Note: the PDK is modified. The flow below ran on ASAP7 with modified .lib files, in which the cells' delays, pin capacitances and power were randomly rescaled. The results are therefore not those of the original ASAP7. The other PDK files (.lef, .gds, wire RC) are unchanged.

===== config.mk =====
export PLATFORM = asap7
export DESIGN_NAME = ffo_normalize_pipe
export DESIGN_NICKNAME = d
export VERILOG_FILES = /design/src/rtl/ffo_normalize_pipe.sv
export SDC_FILE = /design/constraint.sdc
export NUM_CORES = 1
export LEC_CHECK = 0
export BC_NLDM_LIB_FILES = /design/modified/asap7sc7p5t_AO_RVT_FF_nldm_211120.lib /design/modified/asap7sc7p5t_INVBUF_RVT_FF_nldm_220122.lib /design/modified/asap7sc7p5t_OA_RVT_FF_nldm_211120.lib /design/modified/asap7sc7p5t_SIMPLE_RVT_FF_nldm_211120.lib /design/modified/asap7sc7p5t_SEQ_RVT_FF_nldm_220123.lib
export BUFFER_PORTS_ARGS = -buffer_cell BUFx4_ASAP7_75t_R
export CORE_ASPECT_RATIO = 2
export CORE_MARGIN = 1
export CORE_UTILIZATION = 30
export CORNER = BC
export DETAILED_ROUTE_END_ITERATION = 10
export HOLD_SLACK_MARGIN = 10.0
export PLACE_DENSITY = 0.55
export SYNTH_ARGS = -nofsm -noshare
export SYNTH_HDL_FRONTEND = slang
export SYNTH_SLANG_ARGS = --single-unit

===== constraint.sdc =====
# times in ps, capacitances in fF
create_clock -name clock -period 730 [get_ports clock]
set_clock_uncertainty 20 [all_clocks]
set_input_delay 0 -clock clock [delete_from_list [all_inputs] [get_ports clock]]
set_output_delay 0 -clock clock [all_outputs]
set_load 0.5 [all_outputs]

===== src/rtl/ffo_normalize_pipe.sv =====
// Two-stage leading/trailing-one finder and normaliser with valid/ready flow control.
// S1 registers per-nibble summaries; S2 picks the winning nibble, builds the index and shifts.
module ffo_normalize_pipe #(
    parameter  int WIDTH = 24,
    localparam int IDX_W = $clog2(WIDTH)
) (
    input  logic             clock,
    input  logic             reset,
    input  logic             in_valid,
    output logic             in_ready,
    input  logic [WIDTH-1:0] in_word,
    input  logic             in_lsb_mode,
    output logic             out_valid,
    input  logic             out_ready,
    output logic             out_found,
    output logic [IDX_W-1:0] out_index,
    output logic [IDX_W-1:0] out_shift,
    output logic [WIDTH-1:0] out_norm
);
    localparam int NIB = (WIDTH + 3) / 4;
    localparam int PW  = NIB * 4;

    // Handshake: a stage advances when it is empty or its successor advances.
    // Inputs transfer on in_valid & in_ready; results leave on out_valid & out_ready.
    logic s1_adv, s2_adv;

    logic                     s1_valid_q;
    logic [WIDTH-1:0]         s1_word_q;
    logic                     s1_lsb_q;
    logic [NIB-1:0]           s1_any_q, s1_any_d;
    logic [NIB-1:0][1:0]      s1_sub_q, s1_sub_d;

    logic                     s2_valid_q;
    logic                     s2_found_q, s2_found_d;
    logic [IDX_W-1:0]         s2_index_q, s2_index_d;
    logic [IDX_W-1:0]         s2_shift_q, s2_shift_d;
    logic [WIDTH-1:0]         s2_norm_q, s2_norm_d;

    logic [PW-1:0]            padded;
    logic [3:0]               nib;
    int                       win_idx;

    assign s2_adv   = !s2_valid_q || out_ready;
    assign s1_adv   = !s1_valid_q || s2_adv;
    assign in_ready = s1_adv;

    // Sub-index inside each nibble already reflects the search direction of its word.
    always_comb begin
        padded   = PW'(in_word);
        nib      = '0;
        s1_any_d = '0;
        s1_sub_d = '0;
        for (int n = 0; n < NIB; n++) begin
            nib         = padded[4*n +: 4];
            s1_any_d[n] = |nib;
            if (in_lsb_mode) begin
                s1_sub_d[n] = nib[0] ? 2'd0 : nib[1] ? 2'd1 : nib[2] ? 2'd2 : 2'd3;
            end else begin
                s1_sub_d[n] = nib[3] ? 2'd3 : nib[2] ? 2'd2 : nib[1] ? 2'd1 : 2'd0;
            end
        end
    end

    // MSB mode lets later (higher) nibbles overwrite; LSB mode keeps the first hit.
    always_comb begin
        s2_found_d = 1'b0;
        win_idx    = 0;
        s2_index_d = '0;
        s2_shift_d = '0;
        s2_norm_d  = '0;
        for (int n = 0; n < NIB; n++) begin
            if (s1_any_q[n] && (!s1_lsb_q || !s2_found_d)) begin
                s2_found_d = 1'b1;
                win_idx    = n * 4 + int'(s1_sub_q[n]);
            end
        end
        if (s2_found_d) begin
            s2_index_d = IDX_W'(win_idx);
            if (s1_lsb_q) begin
                s2_shift_d = s2_index_d;
                s2_norm_d  = s1_word_q >> s2_shift_d;
            end else begin
                s2_shift_d = IDX_W'(WIDTH - 1) - s2_index_d;
                s2_norm_d  = s1_word_q << s2_shift_d;
            end
        end
    end

    always_ff @(posedge clock or posedge reset) begin
        if (reset) begin
            s1_valid_q <= 1'b0;
            s1_word_q  <= '0;
            s1_lsb_q   <= 1'b0;
            s1_any_q   <= '0;
            s1_sub_q   <= '0;
        end else if (s1_adv) begin
            s1_valid_q <= in_valid;
            if (in_valid) begin
                s1_word_q <= in_word;
                s1_lsb_q  <= in_lsb_mode;
                s1_any_q  <= s1_any_d;
                s1_sub_q  <= s1_sub_d;
            end
        end
    end

    always_ff @(posedge clock or posedge reset) begin
        if (reset) begin
            s2_valid_q <= 1'b0;
            s2_found_q <= 1'b0;
            s2_index_q <= '0;
            s2_shift_q <= '0;
            s2_norm_q  <= '0;
        end else if (s2_adv) begin
            s2_valid_q <= s1_valid_q;
            if (s1_valid_q) begin
                s2_found_q <= s2_found_d;
                s2_index_q <= s2_index_d;
                s2_shift_q <= s2_shift_d;
                s2_norm_q  <= s2_norm_d;
            end
        end
    end

    assign out_valid = s2_valid_q;
    assign out_found = s2_found_q;
    assign out_index = s2_index_q;
    assign out_shift = s2_shift_q;
    assign out_norm  = s2_norm_q;

endmodule

===== asap7_excerpts/config.mk =====
# Some lines of asap7/config.mk
# The design's config.mk overrides what is set with ?=.
export DONT_USE_CELLS          = *x1p*_ASAP7* *xp*_ASAP7*
export DONT_USE_CELLS          += SDF* ICG*
export PLACE_DENSITY ?= 0.60
export MIN_ROUTING_LAYER       ?= M2
export MIN_CLK_ROUTING_LAYER   ?= M4
export MAX_ROUTING_LAYER       ?= M7

===== asap7_excerpts/tech.lef =====
# Some lines of asap7/lef/asap7_tech_1x_201209.lef
LAYER M1
  TYPE ROUTING ;
  DIRECTION VERTICAL ;
  PITCH 0.036 ;
  WIDTH 0.018 ;
END M1
LAYER M2
  TYPE ROUTING ;
  DIRECTION HORIZONTAL ;
  WIDTH 0.018 ;
  PITCH 0.045 0.036 ;
END M2
LAYER M3
  TYPE ROUTING ;
  DIRECTION VERTICAL ;
  PITCH 0.036 ;
  WIDTH 0.018 ;
END M3
LAYER M4
  TYPE ROUTING ;
  DIRECTION HORIZONTAL ;
  PITCH 0.048 ;
  WIDTH 0.024 ;
END M4
LAYER M5
  TYPE ROUTING ;
  DIRECTION VERTICAL ;
  PITCH 0.048 ;
  WIDTH 0.024 ;
END M5
LAYER M6
  TYPE ROUTING ;
  DIRECTION HORIZONTAL ;
  PITCH 0.064 ;
  WIDTH 0.032 ;
END M6
LAYER M7
  TYPE ROUTING ;
  DIRECTION VERTICAL ;
  PITCH 0.064 ;
  WIDTH 0.032 ;
  TYPE ROUTING ;
  DIRECTION VERTICAL ;
END M7
# Some lines of asap7/lef/asap7sc7p5t_28_R_1x_220121a.lef
SITE asap7sc7p5t
  CLASS CORE ;
  SIZE 0.054 BY 0.270 ;
END asap7sc7p5t

===== asap7_excerpts/setRC.tcl =====
# Some lines of asap7/setRC.tcl
# kohm/um and fF/um, for estimates until the routed wires are extracted.
set_layer_rc -layer M2 -resistance 4.62311E-02 -capacitance 1.84542E-01
set_layer_rc -layer M3 -resistance 3.63251E-02 -capacitance 1.53955E-01
set_layer_rc -layer M4 -resistance 2.03083E-02 -capacitance 1.89434E-01
set_layer_rc -layer M5 -resistance 1.93005E-02 -capacitance 1.71593E-01
set_layer_rc -layer M6 -resistance 1.18619E-02 -capacitance 1.76146E-01
set_layer_rc -layer M7 -resistance 1.25311E-02 -capacitance 1.47030E-01
set_wire_rc -signal -resistance 3.23151E-02 -capacitance 1.73323E-01
set_wire_rc -clock -resistance 5.13971E-02 -capacitance 1.44549E-01

===== asap7_excerpts/modified/cells.lib =====
/* Modified .lib (not the original ASAP7 values) */
/* An excerpt, not the whole library; the values are the modified ones that the flow read. Cells:
   for some kinds of gate, the type with the most total area after synthesis. Some cells of the
   worst setup path after synthesis are included. Delay tables are given for some arcs of that path,
   cut to the rows and columns near its slews and loads. Of an arc's conditions, only those that set
   its delay on the path are kept. The other tables are samples, cut to their first index points.
   All files have the units and conditions of the first. Other cells, attributes and tables are
   omitted. */
/* /design/modified/asap7sc7p5t_AO_RVT_FF_nldm_211120.lib (modified) */
library (asap7sc7p5t_AO_RVT_FF_nldm_211120) {
  delay_model : table_lookup;
  capacitive_load_unit (1,ff);
  leakage_power_unit : "1pW";
  time_unit : "1ps";
  voltage_unit : "1V";
  input_threshold_pct_fall : 50;
  input_threshold_pct_rise : 50;
  nom_voltage : 0.77;
  output_threshold_pct_fall : 50;
  output_threshold_pct_rise : 50;
  slew_lower_threshold_pct_fall : 10;
  slew_lower_threshold_pct_rise : 10;
  slew_upper_threshold_pct_fall : 90;
  slew_upper_threshold_pct_rise : 90;
  lu_table_template (delay_template_7x7_x1) {
    variable_1 : input_net_transition;
    variable_2 : total_output_net_capacitance;
  }
  cell (AO211x2_ASAP7_75t_R) {
    area : 0.23328;
    leakage_power () {
      value : 138.457;
    }
    pin (Y) {
      direction : output;
      function : "(A1 * A2) + (B) + (C)";
    }
    pin (A1) {
      direction : input;
      capacitance : 0.909126;
    }
    pin (A2) {
      direction : input;
      capacitance : 0.861482;
    }
    pin (B) {
      direction : input;
      capacitance : 0.822443;
    }
    pin (C) {
      direction : input;
      capacitance : 0.859099;
    }
  }
  cell (AO221x1_ASAP7_75t_R) {
    area : 0.1458;
    pin (Y) {
      direction : output;
      function : "(A1 * A2) + (B1 * B2) + (C)";
      timing () {
        related_pin : "C";
        timing_sense : positive_unate;
        timing_type : combinational;
        when : "(A1 * !A2 * B1 * !B2)";
        cell_fall (delay_template_7x7_x1) {
          index_1 ("5, 10, 20");
          index_2 ("0.72, 1.44, 2.88");
          values ( \
            "17.8317, 20.0126, 23.6381", \
            "18.7876, 20.9764, 24.5998", \
            "20.7112, 22.8937, 26.5229" \
          );
        }
      }
    }
    pin (A1) {
      direction : input;
      capacitance : 0.477202;
    }
    pin (A2) {
      direction : input;
      capacitance : 0.446093;
    }
    pin (B1) {
      direction : input;
      capacitance : 0.519096;
    }
    pin (B2) {
      direction : input;
      capacitance : 0.489203;
    }
    pin (C) {
      direction : input;
      capacitance : 0.486315;
    }
  }
  cell (AO22x1_ASAP7_75t_R) {
    area : 0.13122;
    pin (Y) {
      direction : output;
      function : "(A1 * A2) + (B1 * B2)";
      timing () {
        related_pin : "A1";
        timing_sense : positive_unate;
        timing_type : combinational;
        when : "(A2 * !B1 * B2)";
        cell_fall (delay_template_7x7_x1) {
          index_1 ("10, 20, 40");
          index_2 ("0.72, 1.44, 2.88");
          values ( \
            "16.5418, 18.5609, 21.9612", \
            "18.5388, 20.5505, 23.9403", \
            "21.7996, 23.8655, 27.3225" \
          );
        }
      }
    }
    pin (A1) {
      direction : input;
      capacitance : 0.37776;
    }
    pin (A2) {
      direction : input;
      capacitance : 0.410495;
    }
    pin (B1) {
      direction : input;
      capacitance : 0.399932;
    }
    pin (B2) {
      direction : input;
      capacitance : 0.424177;
    }
  }
}
/* /design/modified/asap7sc7p5t_INVBUF_RVT_FF_nldm_220122.lib (modified) */
library (asap7sc7p5t_INVBUF_RVT_FF_nldm_211120) {
  lu_table_template (delay_template_7x7_x1) {
    variable_1 : input_net_transition;
    variable_2 : total_output_net_capacitance;
  }
  cell (BUFx2_ASAP7_75t_R) {
    area : 0.0729;
    leakage_power () {
      value : 71.3225;
    }
    pin (Y) {
      direction : output;
      function : "A";
    }
    pin (A) {
      direction : input;
      capacitance : 0.525108;
    }
  }
  cell (BUFx6f_ASAP7_75t_R) {
    area : 0.1458;
    pin (Y) {
      direction : output;
      function : "A";
      timing () {
        related_pin : "A";
        timing_sense : positive_unate;
        timing_type : combinational;
        cell_fall (delay_template_7x7_x1) {
          index_1 ("5, 10, 20");
          index_2 ("2.88, 5.76, 11.52");
          values ( \
            "9.09644, 10.3685, 12.5063", \
            "10.4248, 11.6876, 13.8411", \
            "12.8237, 14.1061, 16.2201" \
          );
        }
      }
    }
    pin (A) {
      direction : input;
      capacitance : 1.21318;
    }
  }
  cell (INVx1_ASAP7_75t_R) {
    area : 0.04374;
    leakage_power () {
      value : 38.8133;
    }
    pin (Y) {
      direction : output;
      function : "!A";
      timing () {
        related_pin : "A";
        timing_sense : negative_unate;
        timing_type : combinational;
        cell_rise (delay_template_7x7_x1) {
          index_1 ("5, 10");
          index_2 ("0.72, 1.44");
          values ( \
            "5.76583, 7.9582", \
            "7.40664, 9.8251" \
          );
        }
      }
    }
    pin (A) {
      direction : input;
      capacitance : 0.608507;
    }
  }
}
/* /design/modified/asap7sc7p5t_OA_RVT_FF_nldm_211120.lib (modified) */
library (asap7sc7p5t_OA_RVT_FF_nldm_211120) {
  lu_table_template (delay_template_7x7_x1) {
    variable_1 : input_net_transition;
    variable_2 : total_output_net_capacitance;
  }
  cell (OA21x2_ASAP7_75t_R) {
    area : 0.10206;
    leakage_power () {
      value : 159.831;
    }
    pin (Y) {
      direction : output;
      function : "(A1 * B) + (A2 * B)";
    }
    pin (A1) {
      direction : input;
      capacitance : 0.494686;
    }
    pin (A2) {
      direction : input;
      capacitance : 0.518792;
    }
    pin (B) {
      direction : input;
      capacitance : 0.509057;
    }
  }
  cell (OA31x2_ASAP7_75t_R) {
    area : 0.2187;
    pin (Y) {
      direction : output;
      function : "(A1 * B1) + (A2 * B1) + (A3 * B1)";
      timing () {
        related_pin : "B1";
        timing_sense : positive_unate;
        timing_type : combinational;
        when : "(A1 * A2 * !A3)";
        cell_fall (delay_template_7x7_x1) {
          index_1 ("5, 10, 20");
          index_2 ("1.44, 2.88, 5.76");
          values ( \
            "20.4669, 23.3731, 28.0612", \
            "22.3365, 25.2427, 29.932", \
            "25.9452, 28.8333, 33.5241" \
          );
        }
      }
    }
    pin (A1) {
      direction : input;
      capacitance : 0.781487;
    }
    pin (A2) {
      direction : input;
      capacitance : 0.784933;
    }
    pin (A3) {
      direction : input;
      capacitance : 0.926952;
    }
    pin (B1) {
      direction : input;
      capacitance : 0.444931;
    }
  }
}
/* /design/modified/asap7sc7p5t_SIMPLE_RVT_FF_nldm_211120.lib (modified) */
library (asap7sc7p5t_SIMPLE_RVT_FF_nldm_250407) {
  lu_table_template (delay_template_7x7) {
    variable_1 : input_net_transition;
    variable_2 : total_output_net_capacitance;
  }
  power_lut_template (power_template_7x7) {
    variable_1 : input_transition_time;
    variable_2 : total_output_net_capacitance;
  }
  cell (AND3x1_ASAP7_75t_R) {
    area : 0.08748;
    cell_leakage_power : 58.6789;
    leakage_power () {
      value : 58.6789;
    }
    pin (Y) {
      direction : output;
      function : "(A * B * C)";
      timing () {
        related_pin : "A";
        timing_sense : positive_unate;
        timing_type : combinational;
        cell_rise (delay_template_7x7) {
          index_1 ("5, 10");
          index_2 ("0.72, 1.44, 2.88");
          values ( \
            "13.9499, 16.2171, 20.0886", \
            "15.062, 17.3167, 21.1821" \
          );
        }
      }
      internal_power () {
        related_pin : "C";
        rise_power (power_template_7x7) {
          index_1 ("5, 10, 20");
          index_2 ("0.72, 1.44, 2.88");
          values ( \
            "0.52146, 0.535621, 0.552709", \
            "0.506084, 0.520092, 0.537234", \
            "0.491818, 0.500982, 0.516252" \
          );
        }
      }
    }
    pin (A) {
      direction : input;
      capacitance : 0.496525;
    }
    pin (B) {
      direction : input;
      capacitance : 0.46546;
    }
    pin (C) {
      direction : input;
      capacitance : 0.490517;
    }
  }
  cell (NAND2x1_ASAP7_75t_R) {
    area : 0.08748;
    cell_leakage_power : 92.0087;
    leakage_power () {
      value : 92.0087;
    }
    pin (Y) {
      direction : output;
      function : "(!A) + (!B)";
      timing () {
        related_pin : "A";
        timing_sense : negative_unate;
        timing_type : combinational;
        cell_rise (delay_template_7x7) {
          index_1 ("5, 10, 20");
          index_2 ("0.72, 1.44");
          values ( \
            "5.58356, 7.02518", \
            "6.76367, 8.2139", \
            "8.8519, 10.5774" \
          );
        }
      }
      internal_power () {
        related_pin : "B";
        rise_power (power_template_7x7) {
          index_1 ("5, 10, 20");
          index_2 ("0.72, 1.44");
          values ( \
            "0.284891, 0.311478", \
            "0.259838, 0.282905", \
            "0.25098, 0.26478" \
          );
        }
      }
    }
    pin (A) {
      direction : input;
      capacitance : 0.992662;
    }
    pin (B) {
      direction : input;
      capacitance : 0.994106;
    }
  }
  cell (NOR2x1_ASAP7_75t_R) {
    area : 0.08748;
    cell_leakage_power : 66.9744;
    leakage_power () {
      value : 66.9744;
    }
    pin (Y) {
      direction : output;
      function : "(!A * !B)";
      timing () {
        related_pin : "A";
        timing_sense : negative_unate;
        timing_type : combinational;
        cell_rise (delay_template_7x7) {
          index_1 ("5, 10, 20");
          index_2 ("0.72, 1.44");
          values ( \
            "4.73646, 6.05516", \
            "5.58723, 6.94802", \
            "6.68329, 8.30574" \
          );
        }
      }
    }
    pin (A) {
      direction : input;
      capacitance : 1.07855;
    }
    pin (B) {
      direction : input;
      capacitance : 1.09315;
    }
  }
  cell (OR2x2_ASAP7_75t_R) {
    area : 0.08748;
    pin (Y) {
      direction : output;
      function : "(A) + (B)";
      timing () {
        related_pin : "A";
        timing_sense : positive_unate;
        timing_type : combinational;
        cell_fall (delay_template_7x7) {
          index_1 ("5, 10");
          index_2 ("1.44, 2.88");
          values ( \
            "17.285, 19.8404", \
            "18.5183, 21.0716" \
          );
        }
      }
    }
    pin (A) {
      direction : input;
      capacitance : 0.516707;
    }
    pin (B) {
      direction : input;
      capacitance : 0.514838;
    }
  }
  cell (OR3x1_ASAP7_75t_R) {
    area : 0.08748;
    cell_leakage_power : 54.605;
    leakage_power () {
      value : 54.605;
    }
    pin (Y) {
      direction : output;
      function : "(A) + (B) + (C)";
    }
    pin (A) {
      direction : input;
      capacitance : 0.588326;
    }
    pin (B) {
      direction : input;
      capacitance : 0.551868;
    }
    pin (C) {
      direction : input;
      capacitance : 0.581641;
    }
  }
  cell (TIEHIx1_ASAP7_75t_R) {
    area : 0.04374;
    cell_leakage_power : 0.959979;
    leakage_power () {
      value : 0.959979;
    }
    pin (H) {
      direction : output;
      function : "1";
    }
  }
  cell (XNOR2x2_ASAP7_75t_R) {
    area : 0.16038;
    cell_leakage_power : 192.956;
    leakage_power () {
      value : 192.956;
    }
    pin (Y) {
      direction : output;
      function : "(A * B) + (!A * !B)";
      timing () {
        related_pin : "A";
        timing_sense : non_unate;
        timing_type : combinational;
        cell_rise (delay_template_7x7) {
          index_1 ("5, 10");
          index_2 ("1.44, 2.88, 5.76");
          values ( \
            "16.3809, 18.1721, 21.3881", \
            "17.2937, 19.0892, 22.3019" \
          );
        }
      }
    }
    pin (A) {
      direction : input;
      capacitance : 0.995661;
    }
    pin (B) {
      direction : input;
      capacitance : 0.933193;
    }
  }
}
/* /design/modified/asap7sc7p5t_SEQ_RVT_FF_nldm_220123.lib (modified) */
library (asap7sc7p5t_SEQ_RVT_FF_nldm_220123) {
  lu_table_template (delay_template_7x7) {
    variable_1 : input_net_transition;
    variable_2 : total_output_net_capacitance;
  }
  power_lut_template (passive_power_template_7x1) {
    variable_1 : input_transition_time;
  }
  cell (DFFASRHQNx1_ASAP7_75t_R) {
    area : 0.37908;
    leakage_power () {
      value : 207.831;
    }
    pin (QN) {
      direction : output;
      function : "IQN";
      timing () {
        related_pin : "CLK";
        timing_sense : non_unate;
        timing_type : rising_edge;
        cell_fall (delay_template_7x7) {
          index_1 ("5, 10");
          index_2 ("0.72, 1.44, 2.88");
          values ( \
            "22.6439, 25.0732, 28.9891", \
            "23.5939, 26.0263, 29.9426" \
          );
        }
      }
    }
    pin (CLK) {
      direction : input;
      capacitance : 0.39749;
      internal_power () {
        when : "(!D * !RESETN * !SETN * !QN)";
        rise_power (passive_power_template_7x1) {
          index_1 ("5, 10, 20");
          values ( \
            "0.464955, 0.458227, 0.451711" \
          );
        }
      }
    }
    pin (D) {
      direction : input;
      capacitance : 0.492509;
    }
    pin (RESETN) {
      direction : input;
      capacitance : 0.634298;
    }
    pin (SETN) {
      direction : input;
      capacitance : 0.919923;
    }
    ff (IQN,IQNN) {
      clear : "!SETN";
      clocked_on : "CLK";
      next_state : "!D";
      preset : "!RESETN";
    }
  }
}

Results with the modified .lib:
; Word level (Yosys, flattened, before mapping)
; Cells that the tools add are included.
; W data, S select, Z words.
[op_classes]
addsub = 6
shift = 2
muxes = 59
n_reduce_logical = 28
[ops]
columns = op, n
row1 = $mux W2, 31
row2 = $mux W24, 2
row3 = $mux W5, 8
row4 = $reduce_or A4 Y1, 6
row5 = $shl A24 B5 Y24, 1
row6 = $shr A24 B5 Y24, 1
row7 = $mux W1, 18
row8 = $add A4 B2 Y5 const A, 2
row9 = $add A5 B2 Y5 const A, 2
row10 = $logic_not A1 Y1, 8
row11 = $logic_or A1 B1 Y1, 7
row12 = $logic_and A1 B1 Y1, 5
row13 = $sub A5 B5 Y5 const A, 1
row14 = $add A3 B2 Y4 const A, 1
row15 = $reduce_and A2 Y1, 2
[word_totals]
reg_bits = 80
in_bits = 29
out_inout_bits = 37
elab_cells = 110

; Longest topological paths before layout
[depth]
depth_word = 25
mapped_depth = 13
ltp_nobuf = 10

; Least setup slack after synthesis
; OpenSTA, ideal clock, no wires.
[synth_timing]
kind = reg2reg
start = register s1_any_q[2]
end = register s2_norm_q[0] (netlist: out_norm[0])
setup_ps = 3.3
arrival_time_ps = 257.1
required_time_ps = 706.7
path_slack_ps = 449.6
stages_incl_launch_ff = 14
path_buffers = 3
period_less_slack_ps = 280.4
path_cell_list = DFFASRHQNx1 -> BUFx6f -> OR2x2 -> OA31x2 -> OA222x2 -> BUFx6f -> BUFx12f -> AO211x2 -> OA211x2 -> AO22x1 -> AO221x1 -> AO211x2 -> OA211x2 -> AO221x1
[synth_via]
elab_chain_len = 18
word_cells_on_any_way = 23
cone_classes = add/sub (1) / shift (2) / mux (10) / reduce/logical (10)
[synth_lines]
columns = item, line
row1 = start: declaration, 30  ; logic [NIB-1:0] s1_any_q, s1_any_d;
row2 = start signal: assignment, 101  ; s1_any_q <= s1_any_d;
row3 = $logic_and A1 B1 Y1 *, 72  ; if (s1_any_q[n] && (!s1_lsb_q || !s2_found_d)) begin
row4 = $mux W1, 72
row5 = $logic_not A1 Y1, 72
row6 = $logic_or A1 B1 Y1, 72
row7 = $logic_and A1 B1 Y1, 72
row8 = $mux W1, 72
row9 = $logic_not A1 Y1, 72
row10 = $logic_or A1 B1 Y1, 72
row11 = [2 not listed], --
row12 = $logic_not A1 Y1, 72
row13 = $logic_or A1 B1 Y1, 72
row14 = $logic_and A1 B1 Y1, 72
row15 = $mux W5, 72
row16 = $sub A5 B5 Y5, 83  ; s2_shift_d = IDX_W'(WIDTH - 1) - s2_index_d;
row17 = $shl A24 B5 Y24, 84  ; s2_norm_d = s1_word_q << s2_shift_d;
row18 = $mux W24, 79  ; if (s1_lsb_q) begin
row19 = $mux W24 *, 77  ; if (s2_found_d) begin
row20 = end signal: assignment, 120  ; s2_norm_q <= s2_norm_d;
row21 = end: declaration, 37  ; logic [WIDTH-1:0] s2_norm_q, s2_norm_d;
; Mark *: on every way between the ends. The rest lies on a longest branch, timed or not.
; A chain may end at the register's enable or synchronous reset.

; Worst setup path after layout
[layout_timing]
start = register s1_lsb_q
end = register s2_norm_q[0] (netlist: out_norm[0])
[layout_via]
elab_chain_len = 24
word_cells_on_any_way = 30
cone_classes = add/sub (1) / shift (2) / mux (12) / reduce/logical (15)
[layout_lines]
columns = item, line
row1 = start: declaration, 29  ; logic s1_lsb_q;
row2 = start signal: assignment, 100  ; s1_lsb_q <= in_lsb_mode;
row3 = $logic_not A1 Y1, 72
row4 = $logic_or A1 B1 Y1, 72
row5 = $logic_and A1 B1 Y1, 72
row6 = $mux W1, 72
row7 = $logic_not A1 Y1, 72
row8 = $logic_or A1 B1 Y1, 72
row9 = $logic_and A1 B1 Y1, 72
row10 = $mux W1, 72
row11 = [8 not listed], --
row12 = $logic_not A1 Y1, 72
row13 = $logic_or A1 B1 Y1, 72
row14 = $logic_and A1 B1 Y1, 72
row15 = $mux W5, 72
row16 = $sub A5 B5 Y5, 83
row17 = $shl A24 B5 Y24, 84
row18 = $mux W24, 79
row19 = $mux W24 *, 77
; Marked as above.

; The excerpt's cells in the synthesized netlist
[synth_cells_by_type]
columns = cell, n, area_um2
row1 = DFFASRHQNx1, 79, 29.947
row2 = NAND2x1, 75, 6.561
row3 = AND3x1, 69, 6.036
row4 = BUFx2, 77, 5.613
row5 = OA21x2, 50, 5.103
row6 = AO211x2, 21, 4.899
row7 = AO221x1, 32, 4.666
row8 = AO22x1, 24, 3.149
row9 = INVx1, 72, 3.149
row10 = OR3x1, 18, 1.575
row11 = NOR2x1, 8, 0.700
row12 = OA31x2, 3, 0.656
row13 = OR2x2, 4, 0.350
row14 = XNOR2x2, 2, 0.321
row15 = BUFx6f, 2, 0.292
row16 = TIEHIx1, 1, 0.044
row17 = types not in the excerpt (22), 232, 26.463
row18 = total, 769, 99.523

; Cell delays on the worst setup path before layout
; OpenSTA, ideal clock, no wires.
[synth_path_start]
kind = reg2reg
launch_clk_at_ps = 0.0
[synth_path_arcs]
columns = cell, pins, edge_in_out, in_slew_ps, load_cap_fF, cell_delay_ps, out_arrival_ps
row1 = DFFASRHQNx1, CLK->QN, rise->fall, 0.0, 1.21, 23.3, 23.3
row2 = BUFx6f, A->Y, fall->fall, 10.9, 6.61, 12.2, 35.6
row3 = OR2x2, A->Y, fall->fall, 7.1, 0.96, 16.9, 52.5
row4 = OA31x2, B1->Y, fall->fall, 7.1, 0.48, 19.3, 71.8
row5 = OA222x2, B1->Y, fall->fall, 7.8, 1.21, 23.6, 95.4
row6 = BUFx6f, A->Y, fall->fall, 10.1, 5.42, 11.6, 107.0
row7 = BUFx12f, A->Y, fall->fall, 6.3, 8.61, 10.5, 117.5
row8 = AO211x2, A2->Y, fall->fall, 6.2, 0.34, 13.2, 130.7
row9 = OA211x2, B->Y, fall->fall, 4.4, 1.89, 28.4, 159.1
row10 = AO22x1, A1->Y, fall->fall, 13.4, 0.49, 16.6, 175.7
row11 = AO221x1, C->Y, fall->fall, 6.1, 1.92, 21.4, 197.1
row12 = AO211x2, A2->Y, fall->fall, 12.4, 0.70, 14.8, 211.9
row13 = OA211x2, C->Y, fall->fall, 5.0, 0.49, 27.2, 239.1
row14 = AO221x1, C->Y, fall->fall, 9.5, 0.49, 18.0, 257.1
[synth_capture]
arrival_time_ps = 257.1
required_time_ps = 706.7
path_slack_ps = 449.6

Results with the modified .lib:
==> flow_metrics.py <==
metrics = {
    "outcome": {
        "run_status": "completed",
    },
    "clocking": {
        "tritoncts": "done",
        "cts.reportedPaths.clkPinSlew_ps": 9,
        "cts.root.buffer_cell": "BUFx8",
        "clock_sinks": 79,
        "cts-root-to-sink-buffers": 2,
        "numCtsBuffers": 9,
        "clk-insertion-delay-late_ps": 32,
        "holdBufCountCts": 170,
        "post_cts.resized_instances": 0,
        "cts_htree_levels": 3,
        "cts_setup_buffers": 0,
    },
    "sta": {
        "worst_relative_slew_slack_pct": 31.1,
        "finalHoldViolCount": 0,
        "rsz0062_at_grt": "no",
        "maxClockFrequency_mhz": 2270,
        "post-route-period-util_pct": 60.5,
        "final-setup-viol-count": 0,
        "finalMaxSlewViolations": 0,
        "max_slew.worst_pin.slew_ps": 220,
        "setup-tns-final_ps": 0,
        "period_minus_slack_ps": 441,
    },
    "worst_setup_path": {
        "timing.critical_path.to_type": "flop",
        "critPathRequiredTime_ps": 738,
        "start_kind": "flop",
        "timing.critical_path.cells": "OAI21x1 -> AND3x2 -> AOI211x1 -> OA211x2 -> AO22x1 -> AO221x1 -> AO211x2 -> OA211x2 -> AO221x1",
        "crit_family": "compound AO/OA/AOI/OAI gates",
        "crit_type": "flop to flop",
        "timing.critical_path.slowest_cell_delay_ps": 116,
        "critical_path.n_buffers_inverters": 0,
        "timing.critical_path.fanout_max": 30,
        "cp_slowest_cell": "OAI21x1",
        "cp.arrival_ps": 450,
    },
    "floorplan": {
        "count_of_pins_on_the_block_boundary": 66,
        "die-area_um2": 413,
        "core_region_area_um2": 330,
        "die_span_in_y_um": 27.8,
        "core.rowCount": 95,
        "die_width_um": 14.9,
        "initial_utilization_pct": 30.2,
    },
    "grt": {
        "grt_usage_pct": 8.60,
        "global_route.overflow_total": 0,
        "grt_pass1_wl_um": 4400,
        "grt_max_degree": 63,
        "grt_pass1_vias": 7893,
    },
    "layout": {
        "fillCellCount": 1645,
        "seq_area_um2": 29.9,
        "multiInputGateArea_um2": 59.8,
        "fin_nets": 1040,
        "flow.area_growth_from_synthesis_pct": 23.7,
        "final_layout_size_suffix_gt1_share_pct": 42.3,
        "final_core_density_pct": 37.3,
        "antenna_cells": 0,
    },
    "logic_synthesis": {
        "synth.lib_cells_used.distinct": 38,
        "mappedNetlistArea_um2": 99.5,
        "synth.avg_cell_area_um2": 0.129,
        "synth_instances": 769,
        "number_of_flip_flops_and_latches_in_the_synthesized_netlist": 79,
        "seq_area_frac_synth_pct": 30.1,
        "synth_warnings": 1,
    },
    "route": {
        "post-route-drc-count": 0,
        "dr_total_vias": 8661,
        "m3RoutedLength_um": 1680,
        "drt-wirelength-per-cell_um": 2.44,
        "postRouteWirelength_um": 2940,
        "top_signal_layer_used": "M5",
        "length_of_routed_wiring_on_m2_um": 922,
        "route.detailed.vias_per_inst": 7.19,
        "wl_m4_um": 147,
        "antenna_violating_nets_left": 0,
        "detailed_route_iter0_violations": 168,
        "drt_pass1_iterations": 4,
    },
    "power_and_ir_drop": {
        "max-vdd-ir-drop_mv": 1.74,
        "cellPowerDensity_nw_per_um2": 8410,
        "power.leakage_nw": 65.4,
    },
    "place": {
        "numPortBuffers": 65,
        "hpwlAfterDp_um": 2190,
        "globalplace.congestion": 0.570,
    },
    "hold_path": {
        "holdCritPathClass": "primary input to async pin",
    },
    "job": {
        "drv_cap": 0,
    },
}
[area by class of cell]
type,count,share of cell area [%]
Inverter,72,2.57
Clock buffer,9,1.28
Timing Repair Buffer,237,15.6
Tap cell,190,4.50
Sequential cell,79,24.3
Multi-Input combinational cell,533,48.6
Clock inverter,6,0.343
Tie cell,79,2.81
[tightest hold or removal path, cell delays in order]
cell	delay, ps
BUFx2	8
BUFx2	9
BUFx2	9
BUFx4	13
BUFx2	10
INVx2	5
BUFx3	22
[path summary, 6_finish.rpt]
| path | from | endpoint | slack, ps | depth (start not counted) |
|---|---|---|---|---|
| worst max-delay path | s1_lsb_q$_DFFE_PP0P_ | out_norm[0]$_DFFE_PP0P_ | 289 | 9 |
| max in group asynchronous | reset | s1_word_q[1]$_DFFE_PP0P_ | 645 | 7 |
| worst max register to register | s1_lsb_q$_DFFE_PP0P_ | out_norm[0]$_DFFE_PP0P_ | 289 | 9 |
| worst min register to register | out_norm[21]$_DFFE_PP0P_ | out_norm[21]$_DFFE_PP0P_ | 14 | 2 |
| min in group clock | out_norm[21]$_DFFE_PP0P_ | out_norm[21]$_DFFE_PP0P_ | 14 | 2 |
| worst min-delay path | reset | out_shift[2]$_DFFE_PP0P_ | 10 | 7 |
[layer usage]
layer  global-route usage, %  vias up
M1                         -     3228
M2                      14.8     4892
M3                      20.8      449
M4                      1.24       92
M5                      4.53        0
M6                         0        0
M7                         0        -
[power by group]
part           total (W)  internal [W]  switching, W
Sequential      0.000304      0.000274     0.0000299
Clock           0.000146     0.0000945     0.0000519
Combinational   0.000584      0.000362      0.000222
Total            0.00103      0.000731      0.000304
[kinds of logic after synthesis]
logic type | after synthesis | share of synthesized area (%)
AND/OR/NAND/NOR | 231 | 20.7
other | 1 | 0.0439
AO/OA/AOI/OAI | 300 | 39.1
buffers and inverters | 156 | 9.77
XOR/XNOR | 2 | 0.322
flip-flops | 79 | 30.1
[per-stage QoR]
stage	power, W	hold slack (ps)	std cells	area, um^2	setup slack (ps)
6_report	0.00103	9.78	1205	123	289
5_1_grt	0.00106	10.5	1205	123	276
4_1_cts	0.00103	11.5	1205	123	296
3_5_place_dp	0.000851	-6.50	1020	109	299
3_3_place_gp	0.000849	-6.63	1020	109	303
2_1_floorplan	0.000746	-20.7	847	103	450
[sequential cells by signal, indices dropped and copies added (netlist names)]
signal	cells
s1_lsb_q	1
s1_sub_q	12
out_index	5
s1_word_q	24
s1_any_q	6
out_shift	4
s1_valid_q	1
out_norm	24
out_found	1
out_valid	1
[Yosys cell counts (all sizes together)]
cell type / count / area (um^2)
OA31: 3 / 0.656
AOI21: 8 / 0.933
OR2: 4 / 0.350
NOR2: 8 / 0.700
AO222: 8 / 1.40
AO21: 56 / 4.90
AO32: 19 / 2.22
AO211: 21 / 4.90
OA22: 1 / 0.146
OA33: 1 / 0.146
AO22: 24 / 3.15
BUF: 84 / 6.58
TIEHI: 1 / 0.0437
DFFASRHQN: 79 / 29.9
AND3: 70 / 6.14
INV: 72 / 3.15
AND2: 44 / 3.85
OR5: 6 / 0.700
NAND3: 1 / 0.160
AOI211: 22 / 3.85
AND5: 2 / 0.233
OR4: 1 / 0.102
AND4: 2 / 0.204
OR3: 18 / 1.57
OAI21: 13 / 1.52
NAND2: 75 / 6.56
AO221: 32 / 4.67
OA211: 35 / 4.08
AOI22: 1 / 0.146
AO31: 1 / 0.233
OA21: 50 / 5.10
OA222: 5 / 0.875
XNOR2: 2 / 0.321
[placed cells by master (no fill, tap or decap), drive strengths merged, types with 2 or more instances in the layout]
cell type and n:
OA211 35, XNOR2 2, DFFASRHQN 79, AND4 2, AOI211 22, AO222 8, AO211 21, BUF 246
NOR2 8, TIEHI 79, OA31 3, AO32 19, OA21 50, AO21 56, AOI21 8, NAND2 75
AND5 2, OA222 5, AND2 44, OR5 6, OR2 4, AND3 70, OAI21 13, AO22 24
OR3 18, AO221 32, INV 78
Note: power is estimated with default switching activity, not from simulation.
